The PDK used here is IHP SG13G2 with a modified .lib file: the timing, capacitance and power values were changed, while the .lef, .gds and wire RC files are unchanged. All results below are for the modified .lib, and differ from what the original PDK gives.

--- config.mk ---
export PLATFORM = ihp-sg13g2
export DESIGN_NAME = alu_issue_queue
export DESIGN_NICKNAME = d
export VERILOG_FILES = /design/src/rtl/alu_issue_queue.sv
export SDC_FILE = /design/constraint.sdc
export NUM_CORES = 2
export LEC_CHECK = 0
export ABC_AREA = 1
export BUFFER_PORTS_ARGS = -buffer_cell sg13g2_buf_2
export CAP_MARGIN = 20
export CORE_MARGIN = 22
export CORE_UTILIZATION = 59
export CTS_BUF_LIST = sg13g2_buf_2 sg13g2_buf_4 sg13g2_buf_8
export DETAILED_ROUTE_END_ITERATION = 6
export HOLD_SLACK_MARGIN = 0.12
export LIB_FILES = /design/modified/sg13g2_stdcell_typ_1p20V_25C.lib
export PLACE_DENSITY = 0.83
export SYNTH_ARGS = -nofsm -noshare
export SYNTH_HDL_FRONTEND = slang
export SYNTH_SLANG_ARGS = --single-unit
--- constraint.sdc ---
create_clock -name clk_in -period 55.7 [get_ports clk_in]
set_clock_uncertainty 0.1 [all_clocks]
set_input_delay 5.57 -clock clk_in [delete_from_list [all_inputs] [get_ports clk_in]]
set_output_delay 5.57 -clock clk_in [all_outputs]
set_load 0.05 [all_outputs]
--- src/rtl/alu_issue_queue.sv ---
// ALU reservation station: DEPTH entries with CDB wakeup; issues the lowest-index ready entry to registered alu_* outputs.
// Latency insert->issue is one edge; rdy_in low freezes everything except flush; dispatch is dropped while full_out is high.
module alu_issue_queue #(
  parameter int DEPTH = 8,
  parameter int TAG_W = 4
) (
  input  logic             clk_in,
  input  logic             rst_in,
  input  logic             rdy_in,
  input  logic             flush_in,
  input  logic             in_valid,
  input  logic [6:0]       in_op,
  input  logic [31:0]      in_vi,
  input  logic [TAG_W-1:0] in_qi,
  input  logic             in_qi_busy,
  input  logic [31:0]      in_vj,
  input  logic [TAG_W-1:0] in_qj,
  input  logic             in_qj_busy,
  input  logic [31:0]      in_imm,
  input  logic [31:0]      in_pc,
  input  logic [TAG_W-1:0] in_rob,
  output logic             full_out,
  input  logic             cdb_valid,
  input  logic [TAG_W-1:0] cdb_tag,
  input  logic [31:0]      cdb_val,
  output logic [6:0]       alu_op,
  output logic [31:0]      alu_vi,
  output logic [31:0]      alu_vj,
  output logic [31:0]      alu_imm,
  output logic [31:0]      alu_pc,
  output logic [TAG_W-1:0] alu_rob
);

  localparam int IW = (DEPTH > 1) ? $clog2(DEPTH) : 1;

  typedef struct packed {
    logic             busy;
    logic [6:0]       op;
    logic [31:0]      vi;
    logic [TAG_W-1:0] qi;
    logic             qi_busy;
    logic [31:0]      vj;
    logic [TAG_W-1:0] qj;
    logic             qj_busy;
    logic [31:0]      imm;
    logic [31:0]      pc;
    logic [TAG_W-1:0] rob;
  } entry_t;

  entry_t           ent_q [DEPTH];
  entry_t           ent_d [DEPTH];
  entry_t           new_ent;
  logic [DEPTH-1:0] busy_vec;
  logic [DEPTH-1:0] ready_vec;
  logic             iss_found;
  logic [IW-1:0]    iss_idx;
  logic [IW-1:0]    free_idx;

  logic [6:0]       alu_op_q, alu_op_d;
  logic [31:0]      alu_vi_q, alu_vi_d;
  logic [31:0]      alu_vj_q, alu_vj_d;
  logic [31:0]      alu_imm_q, alu_imm_d;
  logic [31:0]      alu_pc_q, alu_pc_d;
  logic [TAG_W-1:0] alu_rob_q, alu_rob_d;

  always_comb begin
    busy_vec  = '0;
    ready_vec = '0;
    for (int i = 0; i < DEPTH; i++) begin
      busy_vec[i]  = ent_q[i].busy;
      ready_vec[i] = ent_q[i].busy & ~ent_q[i].qi_busy & ~ent_q[i].qj_busy;
    end
  end

  assign full_out = &busy_vec;

  // Descending scan so the last hit is the lowest index.
  always_comb begin
    iss_found = 1'b0;
    iss_idx   = '0;
    free_idx  = '0;
    for (int i = DEPTH - 1; i >= 0; i--) begin
      if (ready_vec[i]) begin
        iss_found = 1'b1;
        iss_idx   = IW'(i);
      end
      if (!busy_vec[i]) free_idx = IW'(i);
    end
  end

  // Operands whose producer broadcasts in the insert cycle are captured directly.
  always_comb begin
    new_ent         = '0;
    new_ent.busy    = 1'b1;
    new_ent.op      = in_op;
    new_ent.qi      = in_qi;
    new_ent.qj      = in_qj;
    new_ent.imm     = in_imm;
    new_ent.pc      = in_pc;
    new_ent.rob     = in_rob;
    new_ent.vi      = in_vi;
    new_ent.qi_busy = in_qi_busy;
    new_ent.vj      = in_vj;
    new_ent.qj_busy = in_qj_busy;
    if (cdb_valid && in_qi_busy && (cdb_tag == in_qi)) begin
      new_ent.vi      = cdb_val;
      new_ent.qi_busy = 1'b0;
    end
    if (cdb_valid && in_qj_busy && (cdb_tag == in_qj)) begin
      new_ent.vj      = cdb_val;
      new_ent.qj_busy = 1'b0;
    end
  end

  always_comb begin
    for (int i = 0; i < DEPTH; i++) ent_d[i] = ent_q[i];
    alu_op_d  = alu_op_q;
    alu_vi_d  = alu_vi_q;
    alu_vj_d  = alu_vj_q;
    alu_imm_d = alu_imm_q;
    alu_pc_d  = alu_pc_q;
    alu_rob_d = alu_rob_q;
    if (flush_in) begin
      for (int i = 0; i < DEPTH; i++) ent_d[i].busy = 1'b0;
      alu_op_d = 7'd0;
    end else if (rdy_in) begin
      for (int i = 0; i < DEPTH; i++) begin
        if (cdb_valid && ent_q[i].busy && ent_q[i].qi_busy && (ent_q[i].qi == cdb_tag)) begin
          ent_d[i].vi      = cdb_val;
          ent_d[i].qi_busy = 1'b0;
        end
        if (cdb_valid && ent_q[i].busy && ent_q[i].qj_busy && (ent_q[i].qj == cdb_tag)) begin
          ent_d[i].vj      = cdb_val;
          ent_d[i].qj_busy = 1'b0;
        end
      end
      if (iss_found) begin
        alu_op_d             = ent_q[iss_idx].op;
        alu_vi_d             = ent_q[iss_idx].vi;
        alu_vj_d             = ent_q[iss_idx].vj;
        alu_imm_d            = ent_q[iss_idx].imm;
        alu_pc_d             = ent_q[iss_idx].pc;
        alu_rob_d            = ent_q[iss_idx].rob;
        ent_d[iss_idx].busy  = 1'b0;
      end else begin
        alu_op_d = 7'd0;
      end
      // Slot choice uses registered busy bits, so a slot issued this edge is not reused until the next.
      if (in_valid && !full_out) ent_d[free_idx] = new_ent;
    end
  end

  always_ff @(posedge clk_in or posedge rst_in) begin
    if (rst_in) begin
      for (int i = 0; i < DEPTH; i++) ent_q[i] <= '0;
      alu_op_q  <= '0;
      alu_vi_q  <= '0;
      alu_vj_q  <= '0;
      alu_imm_q <= '0;
      alu_pc_q  <= '0;
      alu_rob_q <= '0;
    end else begin
      for (int i = 0; i < DEPTH; i++) ent_q[i] <= ent_d[i];
      alu_op_q  <= alu_op_d;
      alu_vi_q  <= alu_vi_d;
      alu_vj_q  <= alu_vj_d;
      alu_imm_q <= alu_imm_d;
      alu_pc_q  <= alu_pc_d;
      alu_rob_q <= alu_rob_d;
    end
  end

  assign alu_op  = alu_op_q;
  assign alu_vi  = alu_vi_q;
  assign alu_vj  = alu_vj_q;
  assign alu_imm = alu_imm_q;
  assign alu_pc  = alu_pc_q;
  assign alu_rob = alu_rob_q;

endmodule

--- ihp-sg13g2_excerpts/config.mk ---
# From ihp-sg13g2/config.mk (excerpt)
# A value set with ?= is a default, which the design's own settings replace.
export DONT_USE_CELLS += \
sg13g2_lgcp_1 \
sg13g2_sighold \
sg13g2_slgcp_1 \
sg13g2_dfrbp_2
export MIN_ROUTING_LAYER    ?= Metal2
export MAX_ROUTING_LAYER    ?= Metal5
--- ihp-sg13g2_excerpts/tech.lef ---
# From ihp-sg13g2/lef/sg13g2_tech.lef (excerpt)
LAYER Metal1
  TYPE ROUTING ;
  DIRECTION HORIZONTAL ;
  PITCH 0.42 ;
  WIDTH 0.16 ;
END Metal1
LAYER Metal2
  TYPE ROUTING ;
  DIRECTION VERTICAL ;
  PITCH 0.48 ;
  WIDTH 0.20 ;
END Metal2
LAYER Metal3
  TYPE ROUTING ;
  DIRECTION HORIZONTAL ;
  PITCH 0.42 ;
  WIDTH 0.20 ;
END Metal3
LAYER Metal4
  TYPE ROUTING ;
  DIRECTION VERTICAL ;
  PITCH 0.48 ;
  WIDTH 0.20 ;
END Metal4
LAYER Metal5
  TYPE ROUTING ;
  DIRECTION HORIZONTAL ;
  PITCH 0.42 ;
  WIDTH 0.20 ;
END Metal5
# From ihp-sg13g2/lef/sg13g2_stdcell.lef (excerpt)
SITE CoreSite
  CLASS CORE ;
  SIZE 0.48 BY 3.78 ;
END CoreSite
--- ihp-sg13g2_excerpts/setRC.tcl ---
# From ihp-sg13g2/setRC.tcl (excerpt)
# Resistance in kohm and capacitance in pF, per um of wire. Final timing uses extracted values instead.
set_layer_rc -layer Metal2 -resistance 2.53519E-03 -capacitance 1.69121E-04
set_layer_rc -layer Metal3 -resistance 1.54329E-03 -capacitance 1.82832E-04
set_layer_rc -layer Metal4 -resistance 6.31424E-04 -capacitance 1.66454E-04
set_layer_rc -layer Metal5 -resistance 6.84051E-04 -capacitance 8.57431E-05
set_wire_rc -signal -resistance 2.07259E-03 -capacitance 1.73072E-04
set_wire_rc -clock -resistance 2.48603E-03 -capacitance 1.44812E-04
--- ihp-sg13g2_excerpts/modified/cells.lib ---
/* Modified .lib (not the original IHP SG13G2 values) */
/* Excerpt of the modified library that the flow read. It holds, for a selection of cell families,
   the type with the most total area after synthesis. Some cells of the worst setup path after
   layout are included. Delay tables are given for some arcs of that path, cut to the rows and
   columns near its slews and loads. The other tables are samples, cut to their first index points.
   Other cells, attributes and tables are omitted. */
/* /design/modified/sg13g2_stdcell_typ_1p20V_25C.lib (modified) */
library (sg13g2_stdcell_typ_1p20V_25C) {
  delay_model : table_lookup;
  capacitive_load_unit (1,pf);
  leakage_power_unit : "1pW";
  time_unit : "1ns";
  voltage_unit : "1V";
  nom_voltage : 1.2;
  power_lut_template (POWER_7x7ds1) {
    variable_1 : input_transition_time;
    variable_2 : total_output_net_capacitance;
  }
  lu_table_template (TIMING_DELAY_7x7ds1) {
    variable_1 : input_net_transition;
    variable_2 : total_output_net_capacitance;
  }
  power_lut_template (passive_POWER_7x1ds1) {
    variable_1 : input_transition_time;
  }
  cell (sg13g2_a21oi_1) {
    area : 9.072;
    cell_leakage_power : 195.756;
    pin (Y) {
      direction : "output";
      function : "!((A1*A2)+B1)";
      timing () {
        related_pin : "A1";
        timing_sense : negative_unate;
        timing_type : combinational;
        cell_rise (TIMING_DELAY_7x7ds1) {
          index_1 ("0.0186, 0.0966");
          index_2 ("0.001, 0.0234, 0.039");
          values ( \
            "0.03659, 0.139388, 0.209614", \
            "0.0566653, 0.164706, 0.235263" \
          );
        }
      }
    }
    pin (A1) {
      direction : "input";
      capacitance : 0.00295364;
    }
    pin (A2) {
      direction : "input";
      capacitance : 0.0029885;
    }
    pin (B1) {
      direction : "input";
      capacitance : 0.00282072;
    }
  }
  cell (sg13g2_and2_1) {
    area : 9.072;
    cell_leakage_power : 125.225;
    pin (X) {
      direction : "output";
      function : "(A*B)";
      timing () {
        related_pin : "A";
        timing_sense : positive_unate;
        timing_type : combinational;
        cell_rise (TIMING_DELAY_7x7ds1) {
          index_1 ("0.0186, 0.0966");
          index_2 ("0.001, 0.0234, 0.039");
          values ( \
            "0.0563529, 0.11482, 0.151967", \
            "0.0837141, 0.143008, 0.180091" \
          );
        }
      }
    }
    pin (A) {
      direction : "input";
      capacitance : 0.00244086;
    }
    pin (B) {
      direction : "input";
      capacitance : 0.00243468;
    }
  }
  cell (sg13g2_buf_1) {
    area : 7.2576;
    pin (X) {
      direction : "output";
      function : "A";
      timing () {
        related_pin : "A";
        timing_sense : positive_unate;
        timing_type : combinational;
        cell_fall (TIMING_DELAY_7x7ds1) {
          index_1 ("0.0186, 0.0966, 0.174, 0.3294, 0.6408");
          index_2 ("0.001, 0.0234, 0.039");
          values ( \
            "0.0579681, 0.11868, 0.157051", \
            "0.0940294, 0.15635, 0.194794", \
            "0.115963, 0.17981, 0.218374", \
            "0.145998, 0.214048, 0.252507", \
            "0.185537, 0.260999, 0.299497" \
          );
        }
      }
    }
    pin (A) {
      direction : "input";
      capacitance : 0.00192388;
    }
  }
  cell (sg13g2_buf_8) {
    area : 23.5872;
    cell_leakage_power : 1039.04;
    pin (X) {
      direction : "output";
      function : "A";
    }
    pin (A) {
      direction : "input";
      capacitance : 0.00728091;
    }
  }
  cell (sg13g2_dfrbpq_1) {
    area : 48.9888;
    cell_leakage_power : 888.298;
    pin (Q) {
      direction : "output";
      function : "IQ";
      timing () {
        related_pin : "CLK";
        timing_sense : non_unate;
        timing_type : rising_edge;
        cell_rise (TIMING_DELAY_7x7ds1) {
          index_1 ("0.0186, 0.0966");
          index_2 ("0.001, 0.0234, 0.039");
          values ( \
            "0.101603, 0.144011, 0.172167", \
            "0.126024, 0.168806, 0.197037" \
          );
        }
      }
    }
    pin (CLK) {
      direction : "input";
      capacitance : 0.00324053;
      internal_power () {
        rise_power (passive_POWER_7x1ds1) {
          index_1 ("0.0186, 0.0966, 0.174");
          values ( \
            "0.00629668, 0.00607648, 0.00609153" \
          );
        }
      }
    }
    pin (D) {
      direction : "input";
      capacitance : 0.00166096;
    }
    pin (RESET_B) {
      direction : "input";
      capacitance : 0.00595139;
    }
    ff (IQ,IQN) {
      clear : "RESET_B'";
      clocked_on : "CLK";
      next_state : "D";
    }
  }
  cell (sg13g2_inv_1) {
    area : 5.4432;
    cell_leakage_power : 98.915;
    pin (Y) {
      direction : "output";
      function : "!(A)";
      timing () {
        related_pin : "A";
        timing_sense : negative_unate;
        timing_type : combinational;
        cell_rise (TIMING_DELAY_7x7ds1) {
          index_1 ("0.0186, 0.0966");
          index_2 ("0.001, 0.0234");
          values ( \
            "0.0148066, 0.0611258", \
            "0.02868, 0.0917129" \
          );
        }
      }
    }
    pin (A) {
      direction : "input";
      capacitance : 0.00283878;
    }
  }
  cell (sg13g2_mux2_1) {
    area : 18.144;
    cell_leakage_power : 268.51;
    pin (X) {
      direction : "output";
      function : "(!S*A0)+(S*A1)";
      timing () {
        related_pin : "A0";
        timing_sense : positive_unate;
        timing_type : combinational;
        cell_rise (TIMING_DELAY_7x7ds1) {
          index_1 ("0.0186, 0.0966");
          index_2 ("0.001, 0.0234, 0.039");
          values ( \
            "0.0552114, 0.104564, 0.135585", \
            "0.0800298, 0.129615, 0.160704" \
          );
        }
      }
    }
    pin (A0) {
      direction : "input";
      capacitance : 0.00216883;
    }
    pin (A1) {
      direction : "input";
      capacitance : 0.00225;
    }
    pin (S) {
      direction : "input";
      capacitance : 0.00393924;
    }
  }
  cell (sg13g2_nand2_1) {
    area : 7.2576;
    cell_leakage_power : 100.745;
    pin (Y) {
      direction : "output";
      function : "!(A*B)";
      timing () {
        related_pin : "A";
        timing_sense : negative_unate;
        timing_type : combinational;
        cell_rise (TIMING_DELAY_7x7ds1) {
          index_1 ("0.0966, 0.174");
          index_2 ("0.001, 0.0234");
          values ( \
            "0.0423944, 0.125628", \
            "0.0525539, 0.158409" \
          );
        }
      }
    }
    pin (A) {
      direction : "input";
      capacitance : 0.00277049;
    }
    pin (B) {
      direction : "input";
      capacitance : 0.002859;
    }
  }
  cell (sg13g2_nor2_1) {
    area : 7.2576;
    cell_leakage_power : 133.507;
    pin (Y) {
      direction : "output";
      function : "!(A+B)";
      internal_power () {
        related_pin : "B";
        rise_power (POWER_7x7ds1) {
          index_1 ("0.0186, 0.0966, 0.174");
          index_2 ("0.001, 0.0234, 0.039");
          values ( \
            "0.00193233, 0.00229375, 0.00229592", \
            "0.00186016, 0.00207464, 0.00210536", \
            "0.00199346, 0.0020555, 0.00207197" \
          );
        }
      }
    }
    pin (A) {
      direction : "input";
      capacitance : 0.00304068;
    }
    pin (B) {
      direction : "input";
      capacitance : 0.00291906;
    }
  }
  cell (sg13g2_nor4_1) {
    area : 10.8864;
    pin (Y) {
      direction : "output";
      function : "!(A+B+C+D)";
      timing () {
        related_pin : "C";
        timing_sense : negative_unate;
        timing_type : combinational;
        cell_rise (TIMING_DELAY_7x7ds1) {
          index_1 ("0.0186, 0.0966");
          index_2 ("0.0648, 0.108");
          values ( \
            "0.688923, 1.09944", \
            "0.710982, 1.12196" \
          );
        }
      }
    }
    pin (A) {
      direction : "input";
      capacitance : 0.00298675;
    }
    pin (B) {
      direction : "input";
      capacitance : 0.003003;
    }
    pin (C) {
      direction : "input";
      capacitance : 0.00297233;
    }
    pin (D) {
      direction : "input";
      capacitance : 0.00283259;
    }
  }
  cell (sg13g2_o21ai_1) {
    area : 9.072;
    cell_leakage_power : 122.841;
    pin (Y) {
      direction : "output";
      function : "!((A1+A2)*B1)";
      timing () {
        related_pin : "A1";
        timing_sense : negative_unate;
        timing_type : combinational;
        cell_fall (TIMING_DELAY_7x7ds1) {
          index_1 ("0.6408, 1.263");
          index_2 ("0.001, 0.0234, 0.039, 0.0648");
          values ( \
            "0.0935626, 0.223351, 0.285511, 0.374674", \
            "0.113381, 0.294529, 0.375826, 0.487301" \
          );
        }
      }
      internal_power () {
        related_pin : "B1";
        rise_power (POWER_7x7ds1) {
          index_1 ("0.0186, 0.0966");
          index_2 ("0.001, 0.0234, 0.039");
          values ( \
            "0.00136365, 0.00177718, 0.00177104", \
            "0.00124016, 0.00158713, 0.0016185" \
          );
        }
      }
    }
    pin (A1) {
      direction : "input";
      capacitance : 0.0028321;
    }
    pin (A2) {
      direction : "input";
      capacitance : 0.0028061;
    }
    pin (B1) {
      direction : "input";
      capacitance : 0.00269609;
    }
  }
  cell (sg13g2_xor2_1) {
    area : 14.5152;
    cell_leakage_power : 240.262;
    pin (X) {
      direction : "output";
      function : "(A^B)";
      timing () {
        related_pin : "B";
        timing_sense : non_unate;
        timing_type : combinational;
        cell_fall (TIMING_DELAY_7x7ds1) {
          index_1 ("0.0966, 0.174, 0.3294");
          index_2 ("0.001, 0.0234, 0.039");
          values ( \
            "0.0677285, 0.174369, 0.238395", \
            "0.0858757, 0.211082, 0.278633", \
            "0.110941, 0.269006, 0.347687" \
          );
        }
      }
    }
    pin (A) {
      direction : "input";
      capacitance : 0.00649216;
    }
    pin (B) {
      direction : "input";
      capacitance : 0.00580324;
    }
  }
}
Results with the modified .lib:
=== Word level (Yosys, flattened, before mapping) ===
Cells that the tools add are included.
W data, S select, Z words.

* Bits in registers: 1339
* Bits of input ports: 191
* Output and inout port bits: 140
* Logic and storage cells: 352

* $lt $le $gt $ge: 4
* Equal/unequal tests: 18
* Multiplexer cells: 149
* Bitwise logic cells: 35
* Reduce and logical (&&, ||, !) cells: 52

{| class="wikitable"
|+ Operator list
! cell !! number
|-
| $mux W1200 || 5
|-
| $bwmux W1200 || 2
|-
| $mux W32 || 50
|-
| $demux W150 S3 || 2
|-
| $bmux W150 S3 || 1
|-
| $mux W150 || 2
|-
| $mux W149 || 2
|-
| $eq A4 B4 Y1 || 18
|-
| $mux W1 || 66
|-
| $mux W3 || 16
|-
| $logic_and A1 B1 Y1 || 47
|-
| $mux W7 || 3
|-
| $not A1 Y1 || 17
|-
| $and A1 B1 Y1 || 16
|-
| $ge A4 B4 Y1 const B || 2
|-
| $lt A4 B1 Y1 const B || 2
|-
| $not A3 Y4 || 2
|-
| $reduce_and A8 Y1 || 1
|-
| $reduce_and A3 Y1 || 1
|-
| $reduce_and A2 Y1 || 1
|-
| $reduce_bool A2 Y1 || 1
|-
| $logic_not A1 Y1 || 1
|}

=== Longest topological paths before layout ===
* Depth after elaboration: 24
* Gate-level depth with buffers: 17
* Depth with buffers taken out: 12

=== Least setup slack after synthesis ===
OpenSTA, ideal clock, no wires.

* Path type: input to register
* From: input port cdb_tag[1]
* To: register ent_q[410] (netlist name)
* Setup time: 0.079 ns
* Data arrival time: 6.471 ns
* Path slack: 49.049 ns
* Stages: 11
* Path through: buf_8 > buf_8 > xor2_1 > nand2b_1 > nor4_1 > buf_4 > o21ai_1 > buf_2 > buf_8 > buf_8 > o21ai_1

* Word-level cells in the longest chain between the ends: 11
* Elaborated cells between the ends (all ways): 14

{| class="wikitable"
|+ RTL lines
! what !! line !! RTL
|-
| start: declaration || 24 || <nowiki>input logic [TAG_W-1:0] cdb_tag,</nowiki>
|-
| $eq A4 B4 Y1 || 128 || <nowiki>if (cdb_valid && ent_q[i].busy && ent_q[i].qi_busy && (ent_q[i].qi == cdb_tag)) begin</nowiki>
|-
| $logic_and A1 B1 Y1 || 128 ||
|-
| $mux W32 || 128 ||
|-
| $mux W32 || 126 || <nowiki>end else if (rdy_in) begin</nowiki>
|-
| $mux W32 || 123 || <nowiki>if (flush_in) begin</nowiki>
|-
| $bwmux W1200 || 144 || <nowiki>ent_d[iss_idx].busy = 1'b0;</nowiki>
|-
| $mux W1200 || 137 || <nowiki>if (iss_found) begin</nowiki>
|-
| $mux W1200 || 126 ||
|-
| $mux W1200 || 123 ||
|-
| $bwmux W1200 || 149 || <nowiki>if (in_valid && !full_out) ent_d[free_idx] = new_ent;</nowiki>
|-
| $mux W1200 (*) || 149 ||
|}

Every way passes the cells marked *; elsewhere a longest branch is shown, timed or not. The select of a mux whose other input is x is not followed.
A chain may end at the register's enable or synchronous reset.

=== Worst setup path in the final report ===
* From: input port cdb_tag[1]
* To: register ent_q[676] (netlist name)

* Word-level cells in the longest chain between the ends: 11
* Elaborated cells between the ends (all ways): 14

{| class="wikitable"
|+ RTL lines
! what !! line !! RTL
|-
| $eq A4 B4 Y1 || 132 || <nowiki>if (cdb_valid && ent_q[i].busy && ent_q[i].qj_busy && (ent_q[i].qj == cdb_tag)) begin</nowiki>
|-
| $logic_and A1 B1 Y1 || 132 ||
|-
| $mux W32 || 132 ||
|-
| $mux W32 || 126 ||
|-
| $mux W32 || 123 ||
|-
| $bwmux W1200 || 144 ||
|-
| $mux W1200 || 137 ||
|-
| $mux W1200 || 126 ||
|-
| $mux W1200 || 123 ||
|-
| $bwmux W1200 || 149 ||
|-
| $mux W1200 (*) || 149 ||
|}

Marked as above.

=== Use of the excerpt's cells after synthesis ===
{| class="wikitable"
|+ Instances and area
! library cell !! number !! total area (um2)
|-
| dfrbpq_1 || 1339 || 65596.0
|-
| o21ai_1 || 1312 || 11902.5
|-
| nor2_1 || 1101 || 7990.6
|-
| a21oi_1 || 818 || 7420.9
|-
| nand2_1 || 993 || 7206.8
|-
| buf_8 || 254 || 5991.1
|-
| inv_1 || 535 || 2912.1
|-
| buf_1 || 179 || 1299.1
|-
| mux2_1 || 27 || 489.9
|-
| xor2_1 || 32 || 464.5
|-
| nor4_1 || 17 || 185.1
|-
| and2_1 || 6 || 54.4
|-
| other types (21) || 1212 || 13876.3
|-
| total || 7825 || 125389.3
|}

=== Worst setup path after layout, arc by arc ===
With extracted wires. A load is pins plus wire; the timer also models wire resistance, so a delay can differ from the table's value at that load.

* Path type: input to register
* Arrival at the input port: 5.5700 ns

{| class="wikitable"
|+ Arcs
! library cell !! pins !! transitions !! input wire delay (ns) !! input transition (ns) !! output load (pF) !! arc delay (ns) !! arrival at the output (ns)
|-
| buf_2 || A to X || rise to rise || 0.0001 || 0.0003 || 0.0429 || 0.1217 || 5.6918
|-
| buf_1 || A to X || rise to rise || 0.0010 || 0.1052 || 0.0458 || 0.2352 || 5.9280
|-
| buf_1 || A to X || rise to rise || 0.0006 || 0.2103 || 0.0517 || 0.2824 || 6.2110
|-
| xor2_1 || B to X || rise to fall || 0.0008 || 0.2370 || 0.0042 || 0.1158 || 6.3276
|-
| nor4_1 || C to Y || fall to rise || 0.0000 || 0.0797 || 0.0656 || 0.7117 || 7.0394
|-
| o21ai_1 || A1 to Y || rise to fall || 0.0029 || 0.9010 || 0.0248 || 0.2592 || 7.3015
|-
| buf_1 || A to X || fall to fall || 0.0002 || 0.1872 || 0.0237 || 0.1832 || 7.4849
|-
| buf_1 || A to X || fall to fall || 0.0004 || 0.0893 || 0.0326 || 0.1750 || 7.6603
|-
| buf_1 || A to X || fall to fall || 0.0008 || 0.1175 || 0.0335 || 0.1872 || 7.8483
|-
| buf_1 || A to X || fall to fall || 0.0008 || 0.1208 || 0.0370 || 0.1969 || 8.0460
|-
| buf_1 || A to X || fall to fall || 0.0007 || 0.1322 || 0.0269 || 0.1755 || 8.2222
|-
| buf_1 || A to X || fall to fall || 0.0005 || 0.0990 || 0.0318 || 0.1775 || 8.4002
|-
| nand2_1 || A to Y || fall to rise || 0.0004 || 0.1148 || 0.0047 || 0.0593 || 8.4599
|-
| o21ai_1 || B1 to Y || rise to fall || 0.0000 || 0.0453 || 0.0041 || 0.0350 || 8.4950
|}

* Data arrival time: 8.4950 ns
* Required time: 56.0270 ns
* Path slack: 47.5320 ns

Results with the modified .lib:
==> results.cfg <==
[final_layout]
area_delta_synth_final_pct = 17.1
antenna_cells = 0
layout_commonest_cell = dfrbpq_1
drive_above_1_share = 0.0638
num-fill-cells = 8400
num-nets-final = 9913
final_design_area_no_fill_sq_um = 147000
highest_count_cells_in_the_layout_ignoring_fill_and_taps = dfrbpq_1 (1339), o21ai_1 (1312), nor2_1 (1101)

[sta]
tns_ns = 0
worstMarginPinSlew_ns = 1.04
setup_repair_after_global_routing_missed_its_margin = false
timing.final.crit_share = 0.147
report.final.setup_viol = 0
fanout_violations = 1
period_minus_slack_ns = 8.17
max_transition_margin = 0.585
fmaxAchievable_mhz = 122
timing_hold_violations_final = 0
timing.final.max_slew_violations = 0

[status]
run_status = finished with violations
violated_checks = max-fanout violations

[detailed_routing]
metal4_wirelength_mm = 52.8
wl_metal3_mm = 149
routed.top_layer = Metal5
drt-vias-per-instance = 7.42
drcViolationCount = 0
via_count = 72218
ant_nets = 0
metal2_length_mm = 160
first_pass_iters = 5
totalWireLength_mm = 365
avgRoutedWirePerCell_um = 37.5
detail_route.iter0.violations = 8063

[die]
die-width_um = 505
core_area_sq_um = 211000
placementRows = 121
fp.dieArea_sq_um = 255000
num_tap_cells = 0
io_pins = 331
floorplan.initialDensity = 0.595
dieHeight_um = 505

[hold_path]
timing.hold.worst.class = reg2reg
holdPathStages = 2

[critical_path]
worst-path-buf-inv = 9
worstPathMaxFanout = 8
path_common_cell = buf_1
timing.reg2reg.worst_path_depth = 18
critical_path_cell_count = 14
crit_path_top_delay_cell = nor4_1
cp-start-kind = input port
crit_path_cell_trace = buf_2 > buf_1 > buf_1 > xor2_1 > nor4_1 > o21ai_1 > buf_1 > buf_1 > buf_1 > buf_1 > buf_1 > buf_1 > nand2_1 > o21ai_1
worst-endpoint-required_ns = 56.03
worstPathArrival_ns = 8.50
critical_path.max_stage_delay_ns = 0.71
crit_path_max_delay_family = buffers and inverters
timing_worst_setup_path_type = in2reg
worstSetupEndpointType = flop

[clock_network]
cts_bufs_inserted = 217
cts_max_level = 5
cts_tree = built
path_clk_slew_ns = 0.04
cts.sinks = 1339
cts-root-to-sink-buffers = 4
post_cts.repair.setup_buffers = 0
cts_root_buffer = buf_8
clock_insertion_delay_at_the_later_pin_of_the_skew_report_ns = 0.52

[placed_design]
port-buffer-count = 330
dpl.hpwl_mm = 236
routabilityCongestion = 0.556
post_dp_cell_area_sq_um = 124000

[synthesis]
synthDominantAreaCellType = dfrbpq_1
synth-seq-area-share = 0.523
mappedNetlistArea_sq_um = 125000
synth_cells = 7825
ys_warn_count = 1
synth.area.top_cells = dfrbpq_1 (52%), o21ai_1 (9.5%), nor2_1 (6.4%)
flop_and_latch_count_out_of_synthesis = 1339
syn_avg_cell_area_sq_um = 16.0
yosys.cell_types.count = 33
yosys.area.top_type_share = 0.523
syn_nets = 8016

[power_and_ir_drop]
power_leakage_nw = 6020
worst_ir_drop_vdd_mv = 0.321
power_density_nw_per_um2 = 11.4
totalPowerFinal_w = 0.00168

[global_routing]
number_of_global_route_vias_before_repair = 67745
initial_antenna_violation_count = 1
wire_length_of_the_first_global_routing_pass_mm = 538
grt_remaining_overflow = 0
globalRouteTotalUtil = 0.178
grt_max_degree = 17

[flow_run]
max_cap_violations = 0
==> power by group <==
part           switching, W  internal, W
clock network      0.000268     0.000226
logic              0.000219     0.000115
registers         0.0000395     0.000806
total              0.000526      0.00115
==> through the flow <==
step | util | hold slack (ns) | worst slack, ns | cells
6_report | 0.696 | 0.108 | 47.53 | 9733
5_1_grt | 0.696 | 0.121 | 47.48 | 9733
4_1_cts | 0.696 | 0.120 | 47.78 | 9733
3_5_place_dp | 0.587 | 0.0879 | 47.18 | 8422
3_3_place_gp | 0.587 | 0.0842 | 47.31 | 8422
2_1_floorplan | - | 0.0771 | 32.07 | 7825
==> timing repair <==
item | 4_1_cts | 5_1_grt
gates resized for setup | 0 | 0
hold endpoints to repair | 1081 | 0
hold buffers | 1081 | 0
==> state kept, by name (all words and copies together), names as in the netlist <==
| name | flops |
|---|---|
| ent_q | 1192 |
| alu_imm | 32 |
| alu_pc | 32 |
| alu_vi | 32 |
| alu_vj | 32 |
| busy_vec | 8 |
| alu_op | 7 |
| alu_rob | 4 |
==> synthesized netlist by cell type, drive strengths merged <==
master,n
dfrbpq,1339
o21ai,1312
nor2,1111
nand2,1002
a21oi,822
buf,811
inv,562
a22oi,438
nor3,187
nor2b,72
xor2,32
mux2,27
xnor2,21
nand4,20
nand3,17
nor4,17
a21o,15
a221oi,7
and2,6
nand2b,6
and3,1
==> metal layers <==
layer	vias up	GRT usage
Metal2	34135	0.434
Metal4	335	0.0344
Metal5	-	0.00348
Metal1	30891	-
Metal3	6857	0.258
==> tightest hold or removal path, stage by stage, from the launching register on <==
cell,delay [ns]
dfrbpq_1,0.11
inv_1,0.03
a21oi_1,0.04
==> layout make-up <==
type,count,area [sq um],share of cell area
clock buffer,230,5380,0.0366
inverter,562,3140,0.0214
multi-input combinational,5113,44200,0.301
sequential,1339,65600,0.447
timing repair buffer,2489,28500,0.194
==> path summary, 6_finish.rpt <==
path | startpoint | endpoint | slack (ns)
worst min-delay path | ent_q[197] | ent_q[197] | 0.11
worst max-delay path | cdb_tag[1] | ent_q[676] | 47.53
worst max register to register | busy_vec[5] | ent_q[945] | 52.38
worst min register to register | ent_q[197] | ent_q[197] | 0.11
min in group asynchronous | rst_in | ent_q[227] | 5.23
max in group asynchronous | rst_in | alu_pc[28] | 47.57
==> cells by family (layout without fill, tap and decap cells) <==
family                 count (synthesis)  in the layout  synth area share
AND/OR/NAND/NOR                     2439           2439             0.148
XOR/XNOR                              53             53           0.00614
buffers and inverters               1373           3281             0.124
multiplexers                          27             27           0.00391
flip-flops                          1339           1339             0.523
AO/OA/AOI/OAI                       2594           2594             0.195
No activity file was read; power rests on OpenSTA's default activity.
